File: src/rtl/keypad_entry_ctrl.sv
// Keypad entry sequencer: 4-digit BCD entry buffer with backspace/clear/enter,
// committed-value publication, and multiplexed 7-segment display scanning.
module keypad_entry_ctrl #(
    parameter int unsigned SCAN_DIV = 50000
) (
    input  logic        clk,
    input  logic        RST,
    input  logic        key_valid,
    input  logic [3:0]  key_code,
    output logic [15:0] value,
    output logic        value_valid,
    output logic [2:0]  count,
    output logic        full,
    output logic        locked,
    output logic [7:0]  seg,
    output logic [3:0]  cs
);

    localparam int unsigned DIV_W     = (SCAN_DIV > 1) ? $clog2(SCAN_DIV) : 1;
    localparam int unsigned MAX_DIGITS = 4;

    localparam logic [3:0] KEY_BSP = 4'hA;
    localparam logic [3:0] KEY_CLR = 4'hB;
    localparam logic [3:0] KEY_ENT = 4'hE;

    typedef enum logic [1:0] {
        ST_IDLE   = 2'd0,
        ST_ENTRY  = 2'd1,
        ST_LOCKED = 2'd2
    } state_t;

    state_t             r_state;
    logic [15:0]        r_buf;
    logic [2:0]         r_count;
    logic [15:0]        r_value;
    logic               r_value_valid;
    logic [DIV_W-1:0]   r_div;
    logic [1:0]         r_idx;
    logic [7:0]         r_seg;
    logic [3:0]         r_cs;

    state_t             w_state_nx;
    logic [15:0]        w_buf_nx;
    logic [2:0]         w_count_nx;
    logic [15:0]        w_value_nx;
    logic               w_value_valid_nx;
    logic               w_is_digit;
    logic [3:0]         w_slot_digit;
    logic               w_slot_on;
    logic [7:0]         w_seg_nx;

    function automatic logic [7:0] seg_encode(input logic [3:0] d);
        logic [7:0] s;
        case (d)
            4'd0:    s = 8'hC0;
            4'd1:    s = 8'hF9;
            4'd2:    s = 8'hA4;
            4'd3:    s = 8'hB0;
            4'd4:    s = 8'h99;
            4'd5:    s = 8'h92;
            4'd6:    s = 8'h82;
            4'd7:    s = 8'hF8;
            4'd8:    s = 8'h80;
            4'd9:    s = 8'h90;
            default: s = 8'hFF;
        endcase
        return s;
    endfunction

    // Entry state and datapath registers
    always_ff @(posedge clk or posedge RST) begin
        if (RST) begin
            r_state       <= ST_IDLE;
            r_buf         <= 16'h0000;
            r_count       <= 3'd0;
            r_value       <= 16'h0000;
            r_value_valid <= 1'b0;
        end else begin
            r_state       <= w_state_nx;
            r_buf         <= w_buf_nx;
            r_count       <= w_count_nx;
            r_value       <= w_value_nx;
            r_value_valid <= w_value_valid_nx;
        end
    end

    assign w_is_digit = (key_code <= 4'd9);

    // Key decode: next entry state, buffer, count and commit
    always_comb begin
        w_state_nx       = r_state;
        w_buf_nx         = r_buf;
        w_count_nx       = r_count;
        w_value_nx       = r_value;
        w_value_valid_nx = 1'b0;
        if (key_valid) begin
            if (w_is_digit) begin
                case (r_state)
                    ST_ENTRY: begin
                        if (r_count < 3'(MAX_DIGITS)) begin
                            w_buf_nx   = {r_buf[11:0], key_code};
                            w_count_nx = r_count + 3'd1;
                        end
                    end
                    default: begin
                        w_buf_nx   = {12'h000, key_code};
                        w_count_nx = 3'd1;
                        w_state_nx = ST_ENTRY;
                    end
                endcase
            end else if (key_code == KEY_BSP) begin
                if (r_state == ST_ENTRY) begin
                    w_buf_nx   = {4'h0, r_buf[15:4]};
                    w_count_nx = r_count - 3'd1;
                    if (r_count == 3'd1) begin
                        w_state_nx = ST_IDLE;
                    end
                end
            end else if (key_code == KEY_CLR) begin
                w_buf_nx   = 16'h0000;
                w_count_nx = 3'd0;
                w_state_nx = ST_IDLE;
            end else if (key_code == KEY_ENT) begin
                if (r_state == ST_ENTRY) begin
                    w_value_nx       = r_buf;
                    w_value_valid_nx = 1'b1;
                    w_state_nx       = ST_LOCKED;
                end
            end
        end
    end

    // Free-running digit scan, unaffected by key traffic
    always_ff @(posedge clk or posedge RST) begin
        if (RST) begin
            r_div <= '0;
            r_idx <= 2'd0;
        end else if (r_div == DIV_W'(SCAN_DIV - 1)) begin
            r_div <= '0;
            r_idx <= r_idx + 2'd1;
        end else begin
            r_div <= r_div + DIV_W'(1);
        end
    end

    assign w_slot_digit = r_buf[{r_idx, 2'b00} +: 4];
    assign w_slot_on    = (3'(r_idx) < r_count) || ((r_idx == 2'd0) && (r_count == 3'd0));

    // Leading slots beyond the entered digits stay blank; dp marks a locked value
    always_comb begin
        w_seg_nx = 8'hFF;
        if (w_slot_on) begin
            w_seg_nx = seg_encode(w_slot_digit);
            if ((r_state == ST_LOCKED) && (r_idx == 2'd0)) begin
                w_seg_nx[7] = 1'b0;
            end
        end
    end

    always_ff @(posedge clk or posedge RST) begin
        if (RST) begin
            r_seg <= 8'hFF;
            r_cs  <= 4'b1111;
        end else begin
            r_seg <= w_seg_nx;
            r_cs  <= ~(4'b0001 << r_idx);
        end
    end

    assign value       = r_value;
    assign value_valid = r_value_valid;
    assign count       = r_count;
    assign full        = (r_count == 3'(MAX_DIGITS));
    assign locked      = (r_state == ST_LOCKED);
    assign seg         = r_seg;
    assign cs          = r_cs;

endmodule

File: config.mk
export PLATFORM = asap7
export DESIGN_NAME = keypad_entry_ctrl
export DESIGN_NICKNAME = d
export VERILOG_FILES = /design/src/rtl/keypad_entry_ctrl.sv
export SDC_FILE = /design/constraint.sdc
export NUM_CORES = 1
export LEC_CHECK = 0
export BUFFER_PORTS_ARGS = -buffer_cell BUFx2_ASAP7_75t_R
export CORE_MARGIN = 1.5
export CORE_UTILIZATION = 25
export CORNER = TC
export CTS_CLUSTER_DIAMETER = 5
export DETAILED_ROUTE_END_ITERATION = 8
export HOLD_SLACK_MARGIN = 3.0
export SLEW_MARGIN = 20
export SYNTH_ARGS = -nofsm -noshare
export SYNTH_HDL_FRONTEND = slang
export SYNTH_SLANG_ARGS = --single-unit
File: constraint.sdc
# times in ps, capacitances in fF
create_clock -name clk -period 860 [get_ports clk]
set_input_delay 43 -clock clk [delete_from_list [all_inputs] [get_ports clk]]
set_output_delay 43 -clock clk [all_outputs]
set_load 1 [all_outputs]
Word level (Yosys, flattened, before mapping) --
Memory sizes are Yosys's and may differ from the RTL's. Index checks and enable logic that the tools add are counted.
Word-level totals: bits of input ports 7, word-level logic and storage cells 75, flip-flop bits (word level) 68, memories kept 1, output and inout bits 34, memory bits (read-only) 112
Memories:
- (no name shown) | depth 16, width 7, rd ports 1, clocked after Yosys merged registers in 0, write ports 0, RTL line 54 | case (d)
Cells by class: equal/unequal tests 12, $add $sub $neg 4, mux-type cells 29, bitwise operators 4, reductions and logical operators 11, magnitude comparators 3, shifts and indexed selects 2
Operators by type and width (number):
- 2-to-1 mux 16 bit | 7
- 2-to-1 mux 3 bit | 6
- adder 16 x 1 -> 16 bit (second input constant) | 1
- equality test 16 bit (second input constant) | 1
- 2-to-1 mux 2 bit | 8
- variable part select 16 x 5 -> 4 bit | 1
- equality test 4 bit (second input constant) | 3
- AND reduction 6 bit | 2
- 2-to-1 mux 8 bit | 1
- 2-to-1 mux 1 bit | 7
- inequality test 3 x 2 -> 1 bit (second input constant) | 2
- nonzero test 3 bit | 2
- <= comparator 4 bit (second input constant) | 1
- inverter 4 bit | 1
- AND reduction 4 bit | 1
- nonzero test 4 bit | 1
- << shifter 1 x 2 -> 4 bit (first input constant) | 1
- adder 3 x 1 -> 3 bit (second input constant) | 1
- equality test 3 x 1 -> 1 bit (second input constant) | 1
- equality test 3 bit (second input constant) | 1
- logical NOT 3 bit | 1
- less-than comparator 2 x 3 -> 1 bit | 1
- less-than comparator 3 bit (second input constant) | 1
- inequality test 3 bit (second input constant) | 1
- other kinds (9) | 12

Logic depth before layout (Yosys ltp) --
Gate-level depths: netlist of the first run.
word-level depth 7, depth in mapped cells 8, gate-level depth less buffers 5

Worst setup path before layout of the first run --
No wires, ideal clock.
path kind register to register, from reg r_div[0], to reg r_div[13], cell stages (with the launch flop) 7, setup time 18.9 ps, arrival 300.8 ps, period minus slack after synthesis 319.7 ps, path buffers 1, data required time 841.1 ps, setup slack 540.3 ps, path through DFFASRHQNx1 > OR5x1 > OR5x1 > BUFx3 > OR3x1 > OR2x2 > XOR2x2
On the way: word-level cells in the longest chain between the ends 2, elaborated cells between the ends (all ways) 3, those cells by class 1 x add/sub; 1 x eq/ne; 1 x mux
Ends and longest elaborated chain:
- start, declared | RTL line 37 | logic [DIV_W-1:0] r_div;
- start signal, assigned | RTL line 142 | r_div <= r_div + DIV_W'(1);
- adder 16 x 1 -> 16 bit or equality test 16 bit (tied branches) | RTL line 142, 138
- 2-to-1 mux 16 bit (*) | RTL line 138 | end else if (r_div == DIV_W'(SCAN_DIV - 1)) begin
Mark *: on every way between the ends. The rest lies on a longest branch, timed or not. A chain may end at the register's enable or synchronous reset.

Final worst setup path of the first run --
from reg r_state[0], to reg r_buf[9]
On the way: word-level cells in the longest chain between the ends 3, elaborated cells between the ends (all ways) 6, those cells by class 3 x eq/ne; 2 x mux; 1 x reduce/logical
Ends and longest elaborated chain:
- start, declared | RTL line 32 | state_t r_state;
- start signal, assigned | RTL line 79 | r_state <= w_state_nx;
- equality test 2 x 1 -> 1 bit (*) | RTL line 98, 112
- inequality test 3 bit (no line) (tied with other cells)
- AND reduction 4 bit (no line) or 2-to-1 mux 16 bit (tied branches)
- end signal, assigned | RTL line 80 | r_buf <= w_buf_nx;
- end, declared | RTL line 33 | logic [15:0] r_buf;
Marks and branches as above.

==> impl_results.md, run 1 <==
* Ranking of synthesized cells by area: DFFASRHQNx1, OA21x2, NAND2x1, INVx1, OAI21x1
* Worst reg-to-reg setup slack at 501 ps
* Pre-CTS setup slack at 507.7 ps
* Worst setup margin at 501.2 ps
* Post-synthesis compound-gate area fraction at 0.2203
* Reg2Reg Launch Point: r_state[0]
* Number of port buffers at 40
* Slowest-stage cell, CP: AO221x1
* DRC at 0
* Highest net fanout along the worst path at 25
* Post-DRT Antenna Nets at 0
* P per Cell Area at 5001 nW/µm²
* CTS max path bufs at 2
* Die extent in y at 17.56 µm
* Util after Layout at 0.3021
* RSZ-0062 raised after global routing: no
* WP data arrival at 403 ps
* Fin Setup TNS at 0 ps
* Syn avg cell area at 0.1481 µm²
* Hold Path Class: in -> async
* Pin count of the biggest net entering global routing at 69
* # IOs at 41
* TritonCTS Buffers at 9
* Pin slew with the least headroom to its limit at 181.4 ps
* Slew HR at 0.4331
* Switching pwr at 0.1087 mW
* Starting Density at 0.2550
* Final period utilization at 0.4172
* Total Power at 0.3140 mW
* Antenna Cells at 0
* Global-route wire length before repair at 1.607 mm
* Max frequency at 2787 MHz
* Clk Latency, worst-skew pair at 62 ps
* Drt initial violations at 86
* Adder-Cell Fraction of Synth Area at 0
* Clock slew at reported path FFs at 21 ps
* FF-to-FF path depth at 5
* Via density at 6.193
* Most Frequent Cell on Critical Path: AO221x1
* Max_cap viols at 0
* Top cell type's share of synthesized area at 0.4862
* Clock power frac at 0.197
* Dpl hpwl at 766.5 µm
* Die Area at 308.4 µm²
* CTS tree: done
* DRT Pass-1 Iters at 3
* Nets at 466
* Multi-input logic area at 23.31 µm²
* Max VDD drop at 0.001067 V
* CP bufs+invs at 1
* Register area at 25.78 µm²
* Synth unique cells at 29
* Sequential area share after synthesis at 0.4862
* WHS at 11.10 ps
* Cells after synthesis at 358
* Placer Congestion at 0.5389
* Largest family of logic cells by synthesized area: compound AO/OA/AOI/OAI gates
* Crit path launch type: flop
* Worst path cell trace: INVx1 > AND3x1 > AO221x1 > AO221x1 > OA21x2
* Crit Reg-Reg Endpoint: r_buf[9]
* Post-synth design cell area at 53.01 µm²
* Total grt overflow at 0
* Final Skew at 4.135 ps
* Area growth from synthesis to layout at 18.45%
* Simple-gate share of the synthesized area at 0.1862
* Via count at 3524
* Setup Buffers After CTS at 0
* Avg WL per Cell at 1.803 µm
* Worst Path Class, Setup: reg -> reg
* Outcome: finished clean
* Share of cells above drive strength 1 at 0.3089
* Leak Pwr at 41.37 nW
* Comb pwr share at 0.365
* Filler cells at 942
* Crit path time final at 358.8 ps
* Synth Register Bits at 68
* Final Setup Violations at 0
* Synth area leader: DFFASRHQNx1
* Synth warn at 1
* Net Sw Frac at 0.3460
* Chip width at 17.56 µm
* Total track usage at 0.04070
* XOR/XNOR Fraction of Synth Area at 0.03328
* Clk sink count at 68
* Worst path top cell family by delay: compound AO/OA/AOI/OAI gates
* Worst setup EP type: flop
* Drt total wl at 1.026 mm
* CP Depth at 5
* Clock root cell: BUFx4
* P_int at 0.2053 mW
* Final Hold Vio Count at 0
* Depth of the CTS H-tree at 3
* CP required at 904 ps
* Fin. max-slew vios at 0
* FP Rows at 53
* Number of global-route vias before repair at 3221
* Core box area at 207.9 µm²
* Sequential share of power at 0.438
* Crit path largest cell delay at 109 ps
[power by group through the flow]
stage | Clock (mW) | Combinational (mW) | Sequential, mW
floorplan | 0 | 0.0943 | 0.130
global placement | 0 | 0.115 | 0.140
detailed placement | 0 | 0.116 | 0.140
CTS | 0.0632 | 0.116 | 0.138
global route | 0.0665 | 0.122 | 0.140
finish | 0.0619 | 0.115 | 0.137
[worst min-delay path, delay by kind of cell]
kind	cells	cell delay, ps
buffers and inverters	4	62
[cell type report]
class	instances	area share
clock inverters	1	0.001161
clock buffers	14	0.02415
well taps	106	0.04922
inverters	51	0.03576
repair buffers	45	0.06060
multi-input cells	216	0.3713
flip-flops and latches	68	0.4105
tie cells	68	0.04736
[cells by family (layout without fill, tap and decap cells)]
group           Yosys count  count (layout)
flops                    68              68
compound gates           97              97
simple gates            108             108
buf+inv                  73             111
xor+xnor                 11              11
other cells               1              68
[what timing repair did]
item,4_1_cts,5_1_grt
hold endpoints to repair,0,7
resized for setup,0,0
hold buffers,0,1
[synthesized netlist by cell type, drive strengths merged]
master	number
INV	51
AOI21	4
OA21	33
TIEHI	1
XOR2	7
OR4	5
AND4	3
AO221	9
NAND2	38
AO21	13
OR3	13
BUF	22
OAI21	14
AO211	5
AO32	1
AOI22	1
OR5	6
AND3	11
XNOR2	4
OAI22	6
NAND3	1
NOR2	4
AND2	16
DFFASRHQN	68
AND5	2
OR2	9
AOI211	3
OA211	8
[state kept, by name, summed over array words and instances (netlist names)]
register	flops
count	3
cs	4
r_buf	16
r_div	16
r_idx	2
r_state	2
seg	8
value	16
value_valid	1
[routing by layer]
layer,up-vias,GRT usage,routed length (µm)
M6,0,0,0
M1,1341,-,-
M5,0,0.005275,17
M7,-,0,0
M3,155,0.08393,522
M2,1998,0.09034,411
M4,30,0.01790,74
[layout by cell type (no fill, tap or decap), drive strengths merged]
master,n
DFFASRHQN,68
TIEHI,68
BUF,59
INV,52
NAND2,38
OA21,33
AND2,16
OAI21,14
OR3,13
AO21,13
AND3,11
OR2,9
AO221,9
OA211,8
XOR2,7
OR5,6
OAI22,6
OR4,5
AO211,5
XNOR2,4
AOI21,4
NOR2,4
AND4,3
AOI211,3
AND5,2
NAND3,1
AO32,1
AOI22,1
[through the flow]
stage / area [µm²] / instances
3_3_place_gp: 60.49 / 551
2_1_floorplan: 55.94 / 425
5_1_grt: 62.80 / 569
6_report: 62.80 / 569
4_1_cts: 62.08 / 566
3_5_place_dp: 60.49 / 551
[how the worst max path moves through the flow]
stage	from	endpoint	slack [ps]
2_1_floorplan	RST	cs[0]	538
3_3_place_gp	r_idx[1]	seg[6]	514
3_5_place_dp	r_idx[1]	seg[6]	508
4_1_cts	r_idx[1]	seg[6]	503
5_1_grt	r_idx[1]	seg[6]	486
6_report	r_state[0]	r_buf[9]	501
No activity file was read; power rests on OpenSTA's default activity.
==> run 2, diff against run 1 <==
==> constraint.sdc (replaced) <==
# times in ps, capacitances in fF
create_clock -name clk -period 365 [get_ports clk]
set_input_delay 18.25 -clock clk [delete_from_list [all_inputs] [get_ports clk]]
set_output_delay 18.25 -clock clk [all_outputs]
set_load 1 [all_outputs]
==> impl_results.md, run 2 (same netlist as run 1, synthesis figures left out) <==
* Outcome: finished clean
* Min-delay src: key_valid
* Dpl hpwl at 784.6 µm
* WHS at 7.384 ps
* Pin count of the biggest net entering global routing at 48
* Leak Pwr at 42.30 nW
* Clock root cell: BUFx4
* Chip width at 17.56 µm
* Final Setup Violations at 0
* Starting Density at 0.2550
* Worst path top cell family by delay: simple AND/OR/NAND/NOR gates
* RSZ-0062 raised after global routing: no
* Hold Path Class: in -> reg
* Post-DRT Antenna Nets at 0
* Multi-input logic area at 23.31 µm²
* Drt total wl at 1.030 mm
* Worst Path Class, Setup: reg -> reg
* Slowest-stage cell, CP: DFFASRHQNx1
* # IOs at 41
* Most Frequent Cell on Critical Path: OR5x1
* Register area at 25.78 µm²
* Clk sink count at 68
* Final Hold Vio Count at 0
* P per Cell Area at 11940 nW/µm²
* Highest net fanout along the worst path at 5
* Clock slew at reported path FFs at 20 ps
* Crit path launch type: flop
* Worst reg-to-reg setup slack at 41 ps
* Clk Latency, worst-skew pair at 63 ps
* Core box area at 207.9 µm²
* Worst setup margin at 40.74 ps
* Drt initial violations at 112
* Via density at 6.189
* FP Rows at 53
* Crit path largest cell delay at 79 ps
* Pin slew with the least headroom to its limit at 114.7 ps
* DRT Pass-1 Iters at 4
* Placer Congestion at 0.5417
* Die Area at 308.4 µm²
* Antenna Cells at 0
* DRC at 0
* Filler cells at 975
* Crit path from: r_div[0]
* Number of global-route vias before repair at 3296
* Area growth from synthesis to layout at 19.25%
* CTS max path bufs at 2
* Fin. max-slew vios at 0
* TritonCTS Buffers at 9
* Die extent in y at 17.56 µm
* Pre-CTS setup slack at 45.79 ps
* CTS tree: done
* Final period utilization at 0.8884
* Fin Setup TNS at 0 ps
* Total track usage at 0.04187
* Gates resized, CTS repair at 0
* Worst setup EP type: flop
* CP bufs+invs at 0
* Final Skew at 3.872 ps
* Nets at 474
* Max frequency at 3084 MHz
* Max_cap viols at 0
* Reg2Reg Launch Point: r_div[0]
* Crit path time final at 324.3 ps
* Setup Buffers After CTS at 0
* WP data arrival at 370 ps
* Via count at 3565
* Most frequent cells in the layout: DFFASRHQNx1, TIEHIx1, INVx1
* Avg WL per Cell at 1.788 µm
* CP required at 411 ps
* Max VDD drop at 0.002786 V
* Total grt overflow at 0
* Share of cells above drive strength 1 at 0.3191
* Depth of the CTS H-tree at 3
* Slew HR at 0.6415
* Worst path cell trace: OR5x1 > OR5x1 > OR3x1 > OR2x2 > XOR2x2
* Number of port buffers at 40
* Global-route wire length before repair at 1.662 mm
## run 2: cell count changes in the layout (fill, tap and decap cells not counted)
cell     before  now
BUFx3         2    7
INVx3         1    0
BUFx10        1    3
BUFx6f        0    1
BUFx16f       2    0
BUFx2        44   46
## run 2: per-stage QoR
stage / cells / total power, mW / cell area, µm² / util
global placement: 557 / 0.6008 / 61.08 / 0.2938
detailed placement: 557 / 0.6028 / 61.08 / 0.2938
CTS: 576 / 0.7645 / 63.22 / 0.3041
finish: 576 / 0.7546 / 63.22 / 0.3041
global route: 576 / 0.7892 / 63.22 / 0.3041
floorplan: 425 / 0.5284 / 55.94 / -
## run 2: path summary, 6_finish.rpt
path | cells after the start | endpoint
setup / recovery | 5 | r_div[13]
hold / removal | 3 | value_valid
setup reg to reg | 5 | r_div[13]
hold reg to reg | 1 | cs[1]
max in group asynchronous | 5 | seg[7]
min in group asynchronous | 4 | r_div[14]
## run 2: where the power goes
| group | switching, mW | total [mW] | leakage, nW | internal, mW |
|---|---|---|---|---|
| clock network | 0.0718 | 0.162 | 2.30 | 0.0902 |
| registers | 0.0537 | 0.323 | 11.5 | 0.270 |
| logic | 0.130 | 0.269 | 28.5 | 0.140 |
## run 2: worst reg2reg max path: stages, from the launching register on
cell and delay, ps:
DFFASRHQNx1 79, OR5x1 64, OR5x1 64, OR3x1 41, OR2x2 28, XOR2x2 33
## run 2: cell type report
| type | instances | area share |
|---|---|---|
| clock buffers | 14 | 0.02814 |
| well taps | 106 | 0.04889 |
| flip-flops and latches | 68 | 0.4077 |
| repair buffers | 53 | 0.06388 |
| inverters | 51 | 0.03552 |
| multi-input cells | 216 | 0.3688 |
| tie cells | 68 | 0.04705 |
## run 2: timing repair
item | in CTS | in global routing
endpoints found under the setup margin | 0 | 0
hold buffers | 5 | 0
endpoints found under the hold margin | 23 | 0
## run 2: per-layer routing
metal | up-vias | routed length, µm | global-route usage
M1 | 1356 | - | -
M4 | 32 | 75 | 0.01931
M7 | - | 0 | 0
M5 | 3 | 20 | 0.006594
M3 | 166 | 525 | 0.08706
M6 | 0 | 0 | 0
M2 | 2008 | 409 | 0.09026
==> run 3, diff against run 2 <==
--- a/config.mk
+++ b/config.mk
@@ -7,8 +7,9 @@
 export LEC_CHECK = 0
 export BUFFER_PORTS_ARGS = -buffer_cell BUFx2_ASAP7_75t_R
 export CORE_MARGIN = 1.5
-export CORE_UTILIZATION = 25
+export CORE_UTILIZATION = 35
 export CORNER = TC
+export CTS_BUF_LIST = BUFx4_ASAP7_75t_R
 export CTS_CLUSTER_DIAMETER = 5
 export DETAILED_ROUTE_END_ITERATION = 8
 export HOLD_SLACK_MARGIN = 3.0
==> impl_results.md, run 3 (same netlist as run 1, synthesis figures left out) <==
* Via count at 3544
* Total track usage at 0.05537
* Hold Path Class: in -> reg
* Comb pwr share at 0.369
* Starting Density at 0.3559
* Final Skew at 4.539 ps
* Worst Setup EP: r_div[13]
* Number of port buffers at 40
* Total grt overflow at 0
* Die Area at 234.3 µm²
* CTS tree: done
* Clock root cell: BUFx4
* Share of cells above drive strength 1 at 0.3206
* Pin slew with the least headroom to its limit at 177.1 ps
* Final Setup Violations at 0
* Clock slew at reported path FFs at 23 ps
* Crit path from: r_div[0]
* Sequential share of power at 0.447
* Number of global-route vias before repair at 3364
* P per Cell Area at 11620 nW/µm²
* Clk sink count at 68
* Area growth from synthesis to layout at 17.66%
* FF-to-FF path depth at 5
* M4 routed WL at 74 µm
* # IOs at 41
* Pin count of the biggest net entering global routing at 36
* Switching pwr at 0.2646 mW
* DRC at 0
* Worst setup EP type: flop
* Dpl hpwl at 739.7 µm
* Slew HR at 0.4465
* Via density at 6.317
* Max frequency at 3116 MHz
* Depth of the CTS H-tree at 3
* Crit Reg-Reg Endpoint: r_div[13]
* M3 routed wirelength at 515 µm
* Setup Buffers After CTS at 0
* Clock power frac at 0.184
* Final period utilization at 0.8793
* WP data arrival at 368 ps
* DRT Pass-1 Iters at 4
* Global-route wire length before repair at 1.656 mm
* Worst reg-to-reg setup slack at 44 ps
* TritonCTS Buffers at 9
* Filler cells at 754
* Chip width at 15.31 µm
* Nets at 473
* Placer Congestion at 0.5171
* Fin. max-slew vios at 0
* Clk Latency, worst-skew pair at 64 ps
* Highest net fanout along the worst path at 5
* CP required at 412 ps
* Crit path time final at 320.9 ps
* Reg2Reg Launch Point: r_div[0]
* FP Rows at 45
* Drt total wl at 997 µm
* CTS max path bufs at 2
* Most frequent cells in the layout: DFFASRHQNx1, TIEHIx1, INVx1
* P_int at 0.4602 mW
* Max VDD drop at 0.002381 V
* Crit path launch type: flop
* Fin Setup TNS at 0 ps
* Util after Layout at 0.4188
* Leak Pwr at 41.61 nW
* Final Hold Vio Count at 0
* Outcome: finished clean
* M2 Routed Length at 385 µm
* Total Power at 0.7248 mW
* Drt initial violations at 175
* Avg WL per Cell at 1.777 µm
* Net Sw Frac at 0.3650
* RSZ-0062 raised after global routing: no
* Max_cap viols at 0
* Post-DRT Antenna Nets at 0
* Antenna Cells at 0
* Worst Path Class, Setup: reg -> reg
* Core box area at 148.9 µm²
* Die extent in y at 15.31 µm
run 3: how the worst min path moves through the flow:
stage	slack [ps]	start	to	depth (start not counted)
floorplan	43	key_code[3]	r_buf[3]	3
global placement	57	r_div[0]	r_div[0]	0
detailed placement	58	r_div[0]	r_div[0]	0
CTS	4	key_code[1]	r_buf[1]	3
global route	3	key_code[1]	r_buf[1]	3
finish	6	key_code[1]	r_buf[1]	3
run 3: through the flow:
step | instances | setup slack (ps) | instance area [µm²] | hold slack, ps
after global routing | 561 | 35.16 | 62.37 | 3.215
after CTS | 561 | 44.15 | 62.37 | 4.187
after detailed placement | 540 | 48.36 | 60.58 | 58.22
final | 561 | 44.06 | 62.37 | 6.192
after global placement | 540 | 52.84 | 60.58 | 56.95
after floorplan | 425 | 45.28 | 55.94 | 42.88
run 3: metal layers:
metal,global-route usage,up-vias,part of all wire
M6,0,0,0
M5,0.01361,0,0.022
M2,0.1205,1995,0.39
M1,-,1356,-
M4,0.02181,36,0.074
M3,0.1136,157,0.52
M7,0,-,0
run 3: repair_timing:
action	4_1_cts	5_1_grt
gates resized for setup	0	0
endpoints found under the hold margin	24	0
hold buffers	5	0
run 3: area by class of cell:
class / instances / area [µm²] / share of cell area
Timing Repair Buffer: 52 / 4.010 / 0.06428
Clock inverter: 7 / 0.5103 / 0.008181
Multi-Input combinational cell: 216 / 23.31 / 0.3738
Clock buffer: 9 / 0.9185 / 0.01473
Sequential cell: 68 / 25.78 / 0.4133
Tap cell: 90 / 2.624 / 0.04208
Inverter: 51 / 2.245 / 0.03600
Tie cell: 68 / 2.974 / 0.04769
run 3: power by group through the flow:
stage	Combinational, mW	Sequential [mW]	Clock, mW
6_report	0.267	0.324	0.134
5_1_grt	0.286	0.329	0.144
4_1_cts	0.272	0.325	0.136
3_5_place_dp	0.269	0.331	0
3_3_place_gp	0.268	0.330	0
2_1_floorplan	0.222	0.306	0
run 3: critical path, cell delays in order, from the launching register on:
cell and delay (ps):
DFFASRHQNx1 79, OR5x1 63, OR5x1 62, OR3x1 40
OR2x2 27, XOR2x2 32
